**src/rtl/obstacle_scheduler_pkg.sv**
```systemverilog
// Shared constants and types for the Flappy Bird obstacle scheduler.
// Defaults match a 640x480 playfield.
package obstacle_scheduler_pkg;

   localparam int DEF_NUM_SLOTS    = 3;
   localparam int DEF_SCREEN_W     = 640;
   localparam int DEF_SPEED        = 2;
   localparam int DEF_SPAWN_FRAMES = 120;
   localparam int DEF_GAP_MIN      = 60;
   localparam int DEF_GAP_LOG2     = 8;
   localparam int DEF_BIRD_X       = 160;
   localparam int DEF_GAP_H        = 120;
   localparam int SCREEN_H         = 480;

   localparam logic [15:0] LFSR_SEED = 16'hACE1;

   typedef enum logic [1:0] {
      IDLE   = 2'd0,
      RUN    = 2'd1,
      FROZEN = 2'd2
   } sched_state_t;

endpackage

```
**src/rtl/obstacle_scheduler_lfsr16.sv**
```systemverilog
// Free-running 16-bit Fibonacci LFSR, taps 16,14,13,11.
// Non-zero seed keeps it out of the all-zero lock-up state.
module lfsr16
   import obstacle_scheduler_pkg::*;
(
   input  logic        clk,
   input  logic        reset,
   output logic [15:0] q
);

   logic [15:0] q_q;
   logic [15:0] q_d;
   logic        fb;

   assign fb  = q_q[15] ^ q_q[13] ^ q_q[12] ^ q_q[10];
   assign q_d = {q_q[14:0], fb};
   assign q   = q_q;

   always_ff @(posedge clk or negedge reset) begin
      if (!reset) q_q <= LFSR_SEED;
      else        q_q <= q_d;
   end

endmodule

```
**src/rtl/obstacle_scheduler.sv**
```systemverilog
// Obstacle pool: spawns, scrolls and retires obstacles once per frame.
// All outputs are registered; game state is IDLE/RUN/FROZEN.
module obstacle_scheduler
   import obstacle_scheduler_pkg::*;
#(
   parameter int NUM_SLOTS    = DEF_NUM_SLOTS,
   parameter int SCREEN_W     = DEF_SCREEN_W,
   parameter int SPEED        = DEF_SPEED,
   parameter int SPAWN_FRAMES = DEF_SPAWN_FRAMES,
   parameter int GAP_MIN      = DEF_GAP_MIN,
   parameter int GAP_LOG2     = DEF_GAP_LOG2,
   parameter int BIRD_X       = DEF_BIRD_X,
   parameter int GAP_H        = DEF_GAP_H
)(
   input  logic                    clk,
   input  logic                    reset,
   input  logic                    frame_tick,
   input  logic                    start,
   input  logic                    crash,
   output logic [NUM_SLOTS-1:0]    valid,
   output logic [10*NUM_SLOTS-1:0] x_flat,
   output logic [9*NUM_SLOTS-1:0]  gap_top_flat,
   output logic                    running,
   output logic                    score_pulse,
   output logic                    spawn_drop
);

   localparam int CNT_W = $clog2(SPAWN_FRAMES + 1);
   localparam logic [CNT_W-1:0] CNT_LAST = CNT_W'(SPAWN_FRAMES - 1);
   localparam logic [9:0] X_SPEED = 10'(SPEED);
   localparam logic [9:0] X_BIRD  = 10'(BIRD_X);
   localparam logic [9:0] X_SPAWN = 10'(SCREEN_W);
   localparam logic [8:0] G_RESET = 9'(GAP_MIN);

   if (GAP_MIN + (1 << GAP_LOG2) - 1 > SCREEN_H - 1 - GAP_H) begin : g_gap_chk
      $error("obstacle_scheduler: gap range exceeds screen height");
   end

   sched_state_t         state_q, state_d;
   logic [CNT_W-1:0]     cnt_q, cnt_d;
   logic                 score_q, score_d;
   logic                 drop_q, drop_d;
   logic                 clear;
   logic                 tick_run;
   logic                 spawn_now;
   logic [NUM_SLOTS-1:0] free;
   logic [NUM_SLOTS-1:0] sel;
   logic [NUM_SLOTS-1:0] hit;
   logic [15:0]          lfsr;
   logic [8:0]           gap_new;
   logic                 unused_lfsr;

   lfsr16 u_lfsr (
      .clk   (clk),
      .reset (reset),
      .q     (lfsr)
   );

   assign unused_lfsr = ^lfsr;
   assign gap_new     = G_RESET + 9'(lfsr[GAP_LOG2-1:0]);

   always_comb begin
      state_d = state_q;
      clear   = 1'b0;
      unique case (state_q)
         IDLE, FROZEN: begin
            if (start) begin
               state_d = RUN;
               clear   = 1'b1;
            end
         end
         RUN: begin
            if (crash) state_d = FROZEN;
         end
         default: state_d = IDLE;
      endcase
   end

   // crash outranks a coincident frame_tick
   assign tick_run  = (state_q == RUN) && frame_tick && !crash;
   assign spawn_now = tick_run && (cnt_q == CNT_LAST);

   // slots free before this tick; retirements this tick don't count
   assign free = ~valid;
   assign sel  = free & (~free + NUM_SLOTS'(1));

   always_comb begin
      cnt_d = cnt_q;
      if (clear)         cnt_d = CNT_LAST;
      else if (spawn_now) cnt_d = '0;
      else if (tick_run)  cnt_d = cnt_q + CNT_W'(1);
   end

   assign score_d = |hit;
   assign drop_d  = spawn_now && (free == '0);

   for (genvar i = 0; i < NUM_SLOTS; i++) begin : g_slot
      logic       v_q, v_d;
      logic [9:0] x_q, x_d;
      logic [8:0] g_q, g_d;
      logic       h;

      always_comb begin
         v_d = v_q;
         x_d = x_q;
         g_d = g_q;
         h   = 1'b0;
         if (clear) begin
            v_d = 1'b0;
         end else if (tick_run) begin
            if (v_q) begin
               if (x_q < X_SPEED) begin
                  v_d = 1'b0;
               end else begin
                  x_d = x_q - X_SPEED;
                  h   = (x_q >= X_BIRD) && (x_d < X_BIRD);
               end
            end else if (spawn_now && sel[i]) begin
               v_d = 1'b1;
               x_d = X_SPAWN;
               g_d = gap_new;
            end
         end
      end

      always_ff @(posedge clk or negedge reset) begin
         if (!reset) begin
            v_q <= 1'b0;
            x_q <= X_SPAWN;
            g_q <= G_RESET;
         end else begin
            v_q <= v_d;
            x_q <= x_d;
            g_q <= g_d;
         end
      end

      assign valid[i]                = v_q;
      assign x_flat[10*i +: 10]      = x_q;
      assign gap_top_flat[9*i +: 9]  = g_q;
      assign hit[i]                  = h;
   end

   always_ff @(posedge clk or negedge reset) begin
      if (!reset) begin
         state_q <= IDLE;
         cnt_q   <= '0;
         score_q <= 1'b0;
         drop_q  <= 1'b0;
      end else begin
         state_q <= state_d;
         cnt_q   <= cnt_d;
         score_q <= score_d;
         drop_q  <= drop_d;
      end
   end

   assign running     = (state_q == RUN);
   assign score_pulse = score_q;
   assign spawn_drop  = drop_q;

endmodule
```
**config.mk**
```make
export PLATFORM = ihp-sg13g2
export DESIGN_NAME = obstacle_scheduler
export DESIGN_NICKNAME = d
export VERILOG_FILES = /design/src/rtl/obstacle_scheduler_pkg.sv /design/src/rtl/obstacle_scheduler_lfsr16.sv /design/src/rtl/obstacle_scheduler.sv
export SDC_FILE = /design/constraint.sdc
export NUM_CORES = 1
export LEC_CHECK = 0
export BUFFER_PORTS_ARGS = -buffer_cell sg13g2_buf_2
export CAP_MARGIN = 20
export CELL_PAD_IN_SITES_DETAIL_PLACEMENT = 1
export CELL_PAD_IN_SITES_GLOBAL_PLACEMENT = 2
export CORE_ASPECT_RATIO = 0.7
export CORE_MARGIN = 20
export CORE_UTILIZATION = 41
export CTS_CLUSTER_DIAMETER = 150
export CTS_CLUSTER_SIZE = 7
export DETAILED_ROUTE_END_ITERATION = 12
export GPL_ROUTABILITY_DRIVEN = 0
export PLACE_DENSITY = 0.89
export SLEW_MARGIN = 20
export SYNTH_ARGS = -nofsm -noshare
export SYNTH_HDL_FRONTEND = slang
export SYNTH_SLANG_ARGS = --single-unit
export TNS_END_PERCENT = 20
```
**constraint.sdc**
```tcl
create_clock -name clk -period 2.8 [get_ports clk]
set_input_delay 0.28 -clock clk [delete_from_list [all_inputs] [get_ports clk]]
set_output_delay 0.28 -clock clk [all_outputs]
set_load 0.1 [all_outputs]
```
## Word-level counts from Yosys, hierarchy flattened

Index checks and enable logic that the tools add are counted.
Widths: inputs -> output; s select.

- Register bits: 87
- Input bits: 5
- Output and inout port bits: 63
- Logic and storage cells: 118

- Add/sub/neg operators: 6
- Magnitude comparators: 9
- Equality and inequality tests: 8
- Multiplexer cells: 44
- Bitwise logic cells: 10
- Reduce and logical (&&, ||, !) cells: 27

Operators with widths:

| operator | count |
|---|---|
| $mux 10 | 9 |
| $ge 10x8->1 const B | 3 |
| $lt 10x2->1 const B | 3 |
| $lt 10x8->1 const B | 3 |
| $sub 10x2->10 const B | 3 |
| $mux 1 | 29 |
| $reduce_and 4->1 | 6 |
| $mux 7 | 3 |
| $logic_and 1x1->1 | 10 |
| $ne 2x2->1 const B | 5 |
| $add 6x8->9 const A | 1 |
| $reduce_bool 2->1 | 4 |
| $add 7x1->7 const B | 1 |
| $eq 7x7->1 const B | 1 |
| $not 3->3 | 2 |
| $mux 2 | 2 |
| $not 1->1 | 4 |
| $pmux 2 s2 | 1 |
| $add 3x1->3 const B | 1 |
| $and 3x3->3 | 1 |
| $logic_not 3->1 | 1 |
| $reduce_bool 3->1 | 1 |
| $reduce_or 3->1 | 1 |
| $xor 1x1->1 | 3 |
| other kinds (6) | 6 |

## Depth between registers and ports, before layout

Gate-level depths: netlist of run 1.

- Depth in word-level cells: 9
- Depth in mapped cells: 7
- Depth with buffers taken out: 6

## Hierarchy

From an unflattened synthesis of run 1, not the netlist that was laid out.

- Cells, all modules: 392
- Area total of the unflattened synthesis: 7038.0 µm²

Modules (own cells, without submodules):

| module | instances | cells each | area each (µm²) | sequential area each (µm²) |
|---|---|---|---|---|
| obstacle_scheduler | 1 | 361 | 6145.3 | 3331.2 |
| lfsr16 | 1 | 31 | 892.7 | 783.8 |

## Least setup slack after synthesis of run 1

Ideal clock, no wire load.

- Path type: flip-flop to flip-flop
- Start: register g_slot[0].x_q[1]
- End: register g_slot[0].x_q[9]
- Library setup time: 0.116 ns
- Arrival time: 1.162 ns
- Required time: 2.684 ns
- Path slack: 1.522 ns
- Stages on the path, launching flop included: 6
- Buffers on the path: 0
- Clock period less this slack: 1.278 ns
- Path through: dfrbpq_1 -> nor4_2 -> nand2b_1 -> or2_1 -> o21ai_1 -> and2_1

- Cells in the longest elaborated chain, start to end: 3
- Elaborated cells between the ends (all ways): 6
- Classes of those cells: 1 x add/sub; 1 x order compare; 1 x eq/ne; 2 x mux; 1 x reduce/logical

Ends and longest elaborated chain:

| item | RTL line | RTL |
|---|---|---|
| start: declaration | obstacle_scheduler.sv:99 | `logic [9:0] x_q, x_d;` |
| start signal: assignment | obstacle_scheduler.sv:129 | `x_q <= X_SPAWN;` |
| start signal: assignment | obstacle_scheduler.sv:133 | `x_q <= x_d;` |
| $lt 10x2->1 / $sub 10x2->10 (equally long branches) | obstacle_scheduler.sv:112, obstacle_scheduler.sv:115 |  |
| $ne 2x2->1 (no source line) / $mux 10 (equally long branches) | -- |  |
| $reduce_and 4->1 (no source line) / $mux 10 (equally long branches) | -- |  |

Several ways; a longest one is shown, not always the timed one. The select of a mux whose other input is x is not followed.
A chain may end at the register's enable or synchronous reset.

## Worst setup path after layout of run 1

- Start: register cnt_q[0]
- End: register g_slot[2].g_q[1]

- Cells in the longest elaborated chain, start to end: 4

Ends and longest elaborated chain:

| item | RTL line | RTL |
|---|---|---|
| start: declaration | obstacle_scheduler.sv:40 | `logic [CNT_W-1:0] cnt_q, cnt_d;` |
| start signal: assignment | obstacle_scheduler.sv:152 | `cnt_q <= cnt_d;` |
| $eq 7x7->1 | obstacle_scheduler.sv:81 | `assign spawn_now = tick_run && (cnt_q == CNT_LAST);` |
| $logic_and 1x1->1 | obstacle_scheduler.sv:81 |  |
| $logic_and 1x1->1 | obstacle_scheduler.sv:118 | `end else if (spawn_now && sel[i]) begin` |
| $reduce_and 4->1 (no source line) | -- |  |
| end signal: assignment | obstacle_scheduler.sv:134 | `g_q <= g_d;` |
| end: declaration | obstacle_scheduler.sv:100 | `logic [8:0] g_q, g_d;` |

No other way between the ends.

==> results of run 1 <==
-- worst paths after layout --
| check | startpoint | to | slack, ps | cells after the start |
|---|---|---|---|---|
| hold reg to reg | u_lfsr.q[8] | u_lfsr.q[9] | 190 | 0 |
| setup reg to reg | cnt_q[0] | g_slot[2].g_q[1] | 1150 | 6 |
| min in group asynchronous | reset | g_slot[1].g_q[3] | 240 | 1 |
| max in group asynchronous | reset | g_slot[1].x_q[1] | 1810 | 4 |
| setup / recovery | cnt_q[0] | g_slot[2].g_q[1] | 1150 | 6 |
| hold / removal | crash | state_q[0] | 150 | 2 |
-- power groups by stage --
stage / combinational (uW) / sequential [uW] / clock [uW]
6_report: 1180 / 1990 / 1250
5_1_grt: 1250 / 2020 / 1320
4_1_cts: 1190 / 2000 / 1270
3_5_place_dp: 1180 / 2010 / 0
3_3_place_gp: 1160 / 2000 / 0
2_1_floorplan: 571 / 2360 / 0
-- Yosys cell counts --
| library cell | instances |
|---|---|
| inv_1 | 40 |
| nand2b_2 | 1 |
| nand3b_1 | 2 |
| buf_2 | 3 |
| nand4_1 | 6 |
| dfrbpq_1 | 84 |
| nor3_2 | 3 |
| nor2_1 | 28 |
| and2_1 | 6 |
| xnor2_1 | 6 |
| a22oi_1 | 6 |
| nor4_2 | 2 |
| a21o_1 | 5 |
| nand2_1 | 34 |
| buf_4 | 4 |
| nor4_1 | 6 |
| and3_2 | 1 |
| a21oi_1 | 15 |
| tielo | 1 |
| xor2_1 | 1 |
| buf_1 | 7 |
| nand2b_1 | 16 |
| and4_1 | 1 |
| o21ai_1 | 53 |
| nor2b_1 | 5 |
| buf_8 | 3 |
| or3_1 | 3 |
| nor3_1 | 14 |
| nand3_1 | 25 |
| and3_1 | 2 |
| inv_2 | 1 |
| a21oi_2 | 1 |
| or2_1 | 3 |
| mux2_1 | 10 |
-- per-layer routing --
layer / GRT usage / part of all wire / wire length (um)
Metal2: 0.165 / 0.52 / 7610
Metal3: 0.118 / 0.48 / 7080
Metal4: 0 / 0.0035 / 51
Metal5: 0 / 0 / 0
-- layout make-up --
type	count	share of cell area
Tie cell	3	0.00259
Clock inverter	12	0.00776
Timing Repair Buffer	89	0.0908
Clock buffer	17	0.0891
Multi-Input combinational cell	255	0.294
Inverter	41	0.0267
Sequential cell	84	0.489
-- metrics by stage --
step / cells / cell area, um2 / power (uW)
floorplan: 400 / 7040 / 2930
global placement: 472 / 7600 / 3170
detailed placement: 472 / 7600 / 3190
CTS: 501 / 8410 / 4460
global route: 501 / 8410 / 4580
finish: 501 / 8410 / 4430
-- logic make-up after synthesis --
family	count (synthesis)
simple gates	158
flops	84
compound gates	80
buf+inv	58
mux	10
xor+xnor	7
other cells	1
-- state kept, by name (all words and copies together) (netlist names) --
name,cells
score_pulse,1
spawn_drop,1
cnt_q,7
u_lfsr.q,16
g_slot.v_q,3
g_slot.x_q,27
state_q,2
g_slot.g_q,27
==> impl_metrics.yaml, run 1 <==
sta:
  drv_fanout: 1
  worst_slew_pin_slew_ps: 358
  rsz0062_at_grt: "no"
  whs_ps: 155
  finalClockSkew_ps: 3.45
  setup-violations-final: 0
  fin_ws_ps: 1150
  min_period_ps: 1650
  maxSlewViolCount: 0
  slew_headroom: 0.857
  tns_ps: 0
  timing.fmax_ghz: 0.605
  final_hold_viol_count: 0
  period_share: 0.590
setup_path:
  crit_chain: "nand3_1 -> nor3_2 -> buf_1 -> nand3_1 -> buf_1 -> mux2_1"
  worstPathRequired_ps: 2970
  cpLargestDelayFamily: "simple AND/OR/NAND/NOR gates"
  arrival_ps: 1830
  max_stage_delay_ps: 300
  critPathSlowestCell: "nand3_1"
  cp_max_fo: 8
  cp-start-kind: "flip-flop"
  critical_path_class: "reg -> reg"
  endpoint_kind: "flip-flop"
  critPathBufInv: 2
global_routing:
  overflow: 0
  grt.total_usage: 0.0691
  antenna_found_initial: 0
  first_global_vias: 3417
  grt_pass1_wl_um: 23200
  grt_max_degree: 17
cts:
  worstSkewPairLatency_ps: 290
  cts_buffer_depth: 2
  cts_setup_buffers: 0
  ctsHtreeMaxLevel: 4
  hold_buffers: 0
  cts_resized: 0
  numCtsBuffers: 17
  cts.sinks: 84
  cts.clk_slew.worst_paths_ps: 30
  root_buffer: "buf_8"
  cts_tree: "done"
power:
  power_leakage_uw: 0.515
  seq_power_share: 0.451
  clockPowerShare: 0.283
  power_density_nw_per_um2: 526
  switching_power_uw: 1440
  p_comb_frac: 0.266
  sw_frac_of_total: 0.325
  ir_drop_mv: 4.22
  intPower_uw: 2990
floorplanning:
  rows: 28
  core_um2: 16500
  pin_count: 68
  start_util: 0.426
  die_area_um2: 29400
  die_h_um: 150
  tap-cell-count: 0
  die_w_um: 196
layout:
  final_common_cell: "dfrbpq_1"
  nFillCells: 1093
  seqCellArea_um2: 4120
  multi_input_area_um2: 2470
  area_delta_synth_final_pct: 19.7
  layout-drive-gt1-share: 0.182
  nets: 496
  antennaDiodeCount: 0
  fin_util: 0.510
  mostFrequentLayoutCells: "84 x dfrbpq_1, 65 x buf_2, 53 x o21ai_1"
synthesis:
  ys_ff_latch: 84
  synthXorXnorAreaFrac: 0.0145
  yosys.area.top_type: "dfrbpq_1"
  yosysTopAreaCellShare: 0.586
  synth_cells: 398
  ys_warn_count: 1
  syn_area_per_cell_um2: 17.7
  synth_comb_area_leader: "simple AND/OR/NAND/NOR gates"
  synthTopCellsByArea: "dfrbpq_1 59%, o21ai_1 6.8%, nand2_1 3.5%"
  synth_cell_type_count: 34
  yosysSeqAreaShare: 0.586
  synthesis.area_um2: 7030
  synth_compound_area_frac: 0.108
  yosys.area_share.simple: 0.203
  synth_mux_area_frac: 0.0258
routing:
  first_iter_violations: 139
  drtPass1Iterations: 4
  ant_nets: 0
  viasPerCell: 6.19
  wire_per_inst_um: 29.4
  drc: 0
  via_count: 3099
  drt-total-wl_um: 14700
job:
  maxCapViolCount: 0
place:
  place_hpwl_um: 11200
  port_buffers: 64
  pre_cts_slack_ps: 1070
outcome:
  status: "finished with violations"
  violations: "max-fanout violations"
hold_path:
  hold_class: "in -> reg"
(Power assumes the default switching activity.)
==> run 2, diff against run 1 <==
--- a/config.mk
+++ b/config.mk
@@ -11,12 +11,12 @@
 export CELL_PAD_IN_SITES_GLOBAL_PLACEMENT = 2
 export CORE_ASPECT_RATIO = 0.7
 export CORE_MARGIN = 20
-export CORE_UTILIZATION = 41
+export CORE_UTILIZATION = 34
 export CTS_CLUSTER_DIAMETER = 150
 export CTS_CLUSTER_SIZE = 7
 export DETAILED_ROUTE_END_ITERATION = 12
 export GPL_ROUTABILITY_DRIVEN = 0
-export PLACE_DENSITY = 0.89
+export PLACE_DENSITY = 0.79
 export SLEW_MARGIN = 20
 export SYNTH_ARGS = -nofsm -noshare
 export SYNTH_HDL_FRONTEND = slang
==> constraint.sdc (replaced) <==
create_clock -name clk -period 1.45 [get_ports clk]
set_input_delay 0.145 -clock clk [delete_from_list [all_inputs] [get_ports clk]]
set_output_delay 0.145 -clock clk [all_outputs]
set_load 0.1 [all_outputs]
==> run 2 against run 1 <==
  * The run still ends with max-fanout violations unresolved
  * Sequential share of layout area down 0.82 points
  * First-iteration DRC count down 21%
  * Cell count up 3.8%
  * Design area up 1.7%
  * Critical path type unchanged
  * Critical endpoint is now g_slot[1].x_q[4]
  * Highest routed layer is now Metal5
==> impl_metrics.yaml, run 2 (synthesis results as in run 1) <==
setup_path:
  crit_path_start: "state_q[1]"
  crit_path_end: "g_slot[1].x_q[4]"
  reg2reg_slack_ps: 160
  crit_chain: "nand2b_2 -> nor2_1 -> buf_2 -> a22oi_1 -> o21ai_1 -> o21ai_1"
  reg2reg_from: "state_q[1]"
  max_stage_delay_ps: 230
  reg2reg_to: "g_slot[1].x_q[4]"
  r2r_cells: 6
  endpoint_kind: "flip-flop"
  cpLargestDelayFamily: "compound AO/OA/AOI/OAI gates"
  arrival_ps: 1460
  critical_path_class: "reg -> reg"
  critPathSlowestCell: "a22oi_1"
  timing.critical_path.mode_cell: "o21ai_1"
  path_depth: 6
  worstPathRequired_ps: 1620
  cp_max_fo: 8
  cp-start-kind: "flip-flop"
  critPathBufInv: 1
floorplanning:
  core_um2: 20100
  start_util: 0.350
  die_w_um: 212
  pin_count: 68
  tap-cell-count: 0
  die_h_um: 160
  rows: 31
  die_area_um2: 34000
sta:
  rsz0062_at_grt: "no"
  period_share: 0.892
  slew_headroom: 0.852
  setup-violations-final: 0
  min_period_ps: 1290
  fin_ws_ps: 156
  worst_slew_pin_slew_ps: 371
  drv_fanout: 1
  maxSlewViolCount: 0
  tns_ps: 0
  final_hold_viol_count: 0
  timing.fmax_ghz: 0.773
  finalClockSkew_ps: 5.04
routing:
  wire_per_inst_um: 30.2
  drtPass1Iterations: 4
  first_iter_violations: 110
  ant_nets: 0
  viasPerCell: 6.14
  drc: 0
  drt-total-wl_um: 15700
  via_count: 3194
layout:
  fin_area_um2: 8560
  layout-drive-gt1-share: 0.181
  nets: 515
  antennaDiodeCount: 0
  nFillCells: 1366
  mostFrequentLayoutCells: "84 x dfrbpq_1, 68 x buf_2, 53 x o21ai_1"
  final_common_cell: "dfrbpq_1"
  multi_input_area_um2: 2470
  seqCellArea_um2: 4120
  area_delta_synth_final_pct: 21.8
global_routing:
  first_global_vias: 3529
  grt_pass1_wl_um: 24700
  metal2_usage: 0.152
  grt.busiest_layer: "Metal2"
  grt_max_degree: 17
  grt_use_metal3: 0.109
  metal4_usage: 0
  grt.total_usage: 0.0641
  overflow: 0
  antenna_found_initial: 0
power:
  intPower_uw: 5810
  total_power_uw: 8610
  switching_power_uw: 2810
  seq_power_share: 0.444
  clockPowerShare: 0.284
  ir_drop_mv: 11.7
  power_leakage_uw: 0.727
  p_comb_frac: 0.272
  power_density_nw_per_um2: 1010
  sw_frac_of_total: 0.326
cts:
  root_buffer: "buf_8"
  cts_resized: 0
  cts.sinks: 84
  cts_setup_buffers: 0
  cts_tree: "done"
  worstSkewPairLatency_ps: 290
  cts_buffer_depth: 2
  numCtsBuffers: 17
  ctsHtreeMaxLevel: 4
  hold_buffers: 0
  cts.clk_slew.worst_paths_ps: 30
outcome:
  violations: "max-fanout violations"
  status: "finished with violations"
hold_path:
  hold_class: "in -> reg"
place:
  pre_cts_slack_ps: 153
  port_buffers: 64
  placed_area_um2: 7740
  place_hpwl_um: 12100
job:
  maxCapViolCount: 0
[run 2: cell types whose count changed in the layout (fill, tap and decap cells not counted), sizes merged]
cell	before	now
buf	106	125
[run 2: per-stage QoR]
step                      utilization  instances  hold WS, ps
after global placement          0.386        491          184
after global routing            0.426        520         22.8
after detailed placement        0.386        491          190
final                           0.426        520         21.9
after floorplan                     -        400          184
after CTS                       0.426        520         9.20
[run 2: layout make-up]
| type | count | share of cell area |
|---|---|---|
| sequential | 84 | 0.481 |
| multi-input combinational | 255 | 0.289 |
| timing repair buffer | 108 | 0.106 |
| clock buffer | 17 | 0.0876 |
| inverter | 41 | 0.0263 |
| clock inverter | 12 | 0.00763 |
| tie | 3 | 0.00254 |
[run 2: per-layer routing]
layer / wire [um] / up-vias
Metal2: 8040 / 1528
Metal4: 187 / 2
Metal1: - / 1635
Metal3: 7460 / 29
Metal5: 4 / -
[run 2: power groups by stage]
stage,Clock [uW],Combinational (uW),Sequential [uW]
2_1_floorplan,0,1100,4560
3_3_place_gp,0,2320,3840
3_5_place_dp,0,2360,3850
4_1_cts,2480,2370,3830
5_1_grt,2570,2490,3860
6_report,2440,2350,3820
[run 2: worst min path at each step]
stage | from | to | slack, ps | cells after the start
5_1_grt | crash | state_q[0] | 20 | 2
2_1_floorplan | u_lfsr.q[8] | u_lfsr.q[9] | 180 | 0
6_report | crash | state_q[0] | 20 | 2
3_3_place_gp | u_lfsr.q[8] | u_lfsr.q[9] | 180 | 0
3_5_place_dp | u_lfsr.q[8] | u_lfsr.q[9] | 190 | 0
4_1_cts | crash | state_q[0] | 9 | 2
==> run 3, diff against run 2 <==
--- a/config.mk
+++ b/config.mk
@@ -6,11 +6,10 @@
 export NUM_CORES = 1
 export LEC_CHECK = 0
 export BUFFER_PORTS_ARGS = -buffer_cell sg13g2_buf_2
-export CAP_MARGIN = 20
 export CELL_PAD_IN_SITES_DETAIL_PLACEMENT = 1
 export CELL_PAD_IN_SITES_GLOBAL_PLACEMENT = 2
 export CORE_ASPECT_RATIO = 0.7
-export CORE_MARGIN = 20
+export CORE_MARGIN = 24
 export CORE_UTILIZATION = 34
 export CTS_CLUSTER_DIAMETER = 150
 export CTS_CLUSTER_SIZE = 7
==> run 3 against run 2 <==
  * The flow still finishes with violations (max-fanout violations)
  * Die area is 9.0% higher
  * Critical path depth grew 2
  * Sequential share of layout area increased by 0.071 points
  * Sequential cell count unchanged
  * Combinational power about the same
  * Fmax decreased by 6.3%
  * Setup slack worse by 86 ps
  * Cell count fell by 0.38%
  * Register-to-register slack worse by 90 ps
  * Hold slack worse by 2.9 ps
  * Utilization is 0.063 points lower
  * Clock power about the same
  * Critical path type unchanged
  * Largest cell class unchanged
==> impl_metrics.yaml, run 3 (synthesis results as in run 1) <==
power:
  power_leakage_uw: 0.729
  power_density_nw_per_um2: 1020
  ir_drop_mv: 9.11
setup_path:
  arrival_ps: 1560
  worstPathRequired_ps: 1630
  cp_max_fo: 5
  critical_path_class: "reg -> reg"
  cp-start-kind: "flip-flop"
  endpoint_kind: "flip-flop"
sta:
  maxSlewViolCount: 0
  slew_headroom: 0.856
  drv_fanout: 1
  setup-violations-final: 0
  finalClockSkew_ps: 3.29
  fin_ws_ps: 70.1
  timing.fmax_ghz: 0.725
  min_period_ps: 1380
  final_hold_viol_count: 0
  worst_slew_pin_slew_ps: 362
  period_share: 0.952
routing:
  drtPass1Iterations: 4
  viasPerCell: 6.11
  maxUsedRoutingLayer: "Metal4"
  first_iter_violations: 112
  via_count: 3166
  wl_metal4_um: 82
  metal2_length_um: 8210
  drc: 0
  wire_per_inst_um: 30.7
  metal3_length_um: 7600
  ant_nets: 0
  drt-total-wl_um: 15900
global_routing:
  antenna_found_initial: 0
  grt.total_usage: 0.0595
  grt_max_degree: 17
  grt_pass1_wl_um: 24800
  overflow: 0
  first_global_vias: 3496
cts:
  root_buffer: "buf_8"
  worstSkewPairLatency_ps: 300
  cts_buffer_depth: 2
  cts_tree: "done"
  ctsHtreeMaxLevel: 4
  cts.clk_slew.worst_paths_ps: 30
  cts.sinks: 84
  numCtsBuffers: 17
layout:
  layout-drive-gt1-share: 0.183
  mostFrequentLayoutCells: "84 x dfrbpq_1, 69 x buf_2, 53 x o21ai_1"
  fin_util: 0.425
  final_common_cell: "dfrbpq_1"
  area_delta_synth_final_pct: 21.6
  fin_area_um2: 8540
  antennaDiodeCount: 0
  nets: 513
  nFillCells: 1358
outcome:
  status: "finished with violations"
  violations: "max-fanout violations"
floorplanning:
  die_w_um: 220
  pin_count: 68
  die_area_um2: 37000
  start_util: 0.350
  die_h_um: 168
  tap-cell-count: 0
  rows: 31
  core_um2: 20100
place:
  placed_area_um2: 7700
  pre_cts_slack_ps: 136
  place_hpwl_um: 12300
  port_buffers: 64
hold_path:
  hold_class: "in -> reg"
job:
  maxCapViolCount: 0
run 3: cell types whose count changed in the layout (fill, tap and decap cells not counted):
cell | before | now
buf_1 | 40 | 37
buf_2 | 68 | 69
run 3: metrics by stage:
| stage | cells | TNS (ps) | power [uW] | hold WS, ps |
|---|---|---|---|---|
| after floorplan | 400 | 0 | 5660 | 184 |
| after global placement | 485 | 0 | 6150 | 189 |
| after detailed placement | 485 | 0 | 6210 | 190 |
| after CTS | 514 | 0 | 8690 | 10.0 |
| after global routing | 518 | -32.5 | 9000 | 16.2 |
| final | 518 | 0 | 8670 | 19.0 |
run 3: path summary, 6_finish.rpt:
check | depth (start not counted) | to | slack (ps) | start
hold / removal | 2 | state_q[0] | 20 | crash
hold reg to reg | 0 | u_lfsr.q[9] | 200 | u_lfsr.q[8]
setup reg to reg | 8 | g_slot[2].x_q[8] | 70 | cnt_q[5]
min in group asynchronous | 1 | g_slot[0].g_q[6] | 90 | reset
max in group asynchronous | 3 | g_slot[1].v_q | 860 | reset
setup / recovery | 8 | g_slot[2].x_q[8] | 70 | cnt_q[5]
run 3: final cells by class:
cell class	instances	area (um2)	share of cell area
Clock buffer	17	749	0.0877
Clock inverter	12	65.3	0.00764
Inverter	41	225	0.0263
Multi-Input combinational cell	255	2470	0.289
Sequential cell	84	4120	0.482
Tie cell	3	21.8	0.00255
Timing Repair Buffer	106	894	0.105
run 3: critical path, stage by stage, from the launching register on:
cell	delay, ps
dfrbpq_1	220
nand3_1	160
nor3_2	190
buf_2	140
buf_1	100
nand3_1	100
buf_1	150
a21o_1	150
nand4_1	40
run 3: layer usage:
layer | vias up | global-route usage
Metal1 | 1637 | -
Metal4 | 0 | 0
Metal3 | 21 | 0.102
Metal2 | 1508 | 0.139
Metal5 | - | 0
run 3: where the power goes:
group	total [uW]	internal (uW)	switching, uW
clock	2460	1680	779
combinational	2360	531	1830
sequential	3850	3620	231
total	8670	5830	2840
run 3: what timing repair did:
| action | 4_1_cts | 5_1_grt |
|---|---|---|
| hold buffers | 0 | 0 |
| endpoints found under the setup margin | 0 | 3 |
| gates resized for setup | 0 | 0 |
| setup buffers | 0 | 4 |
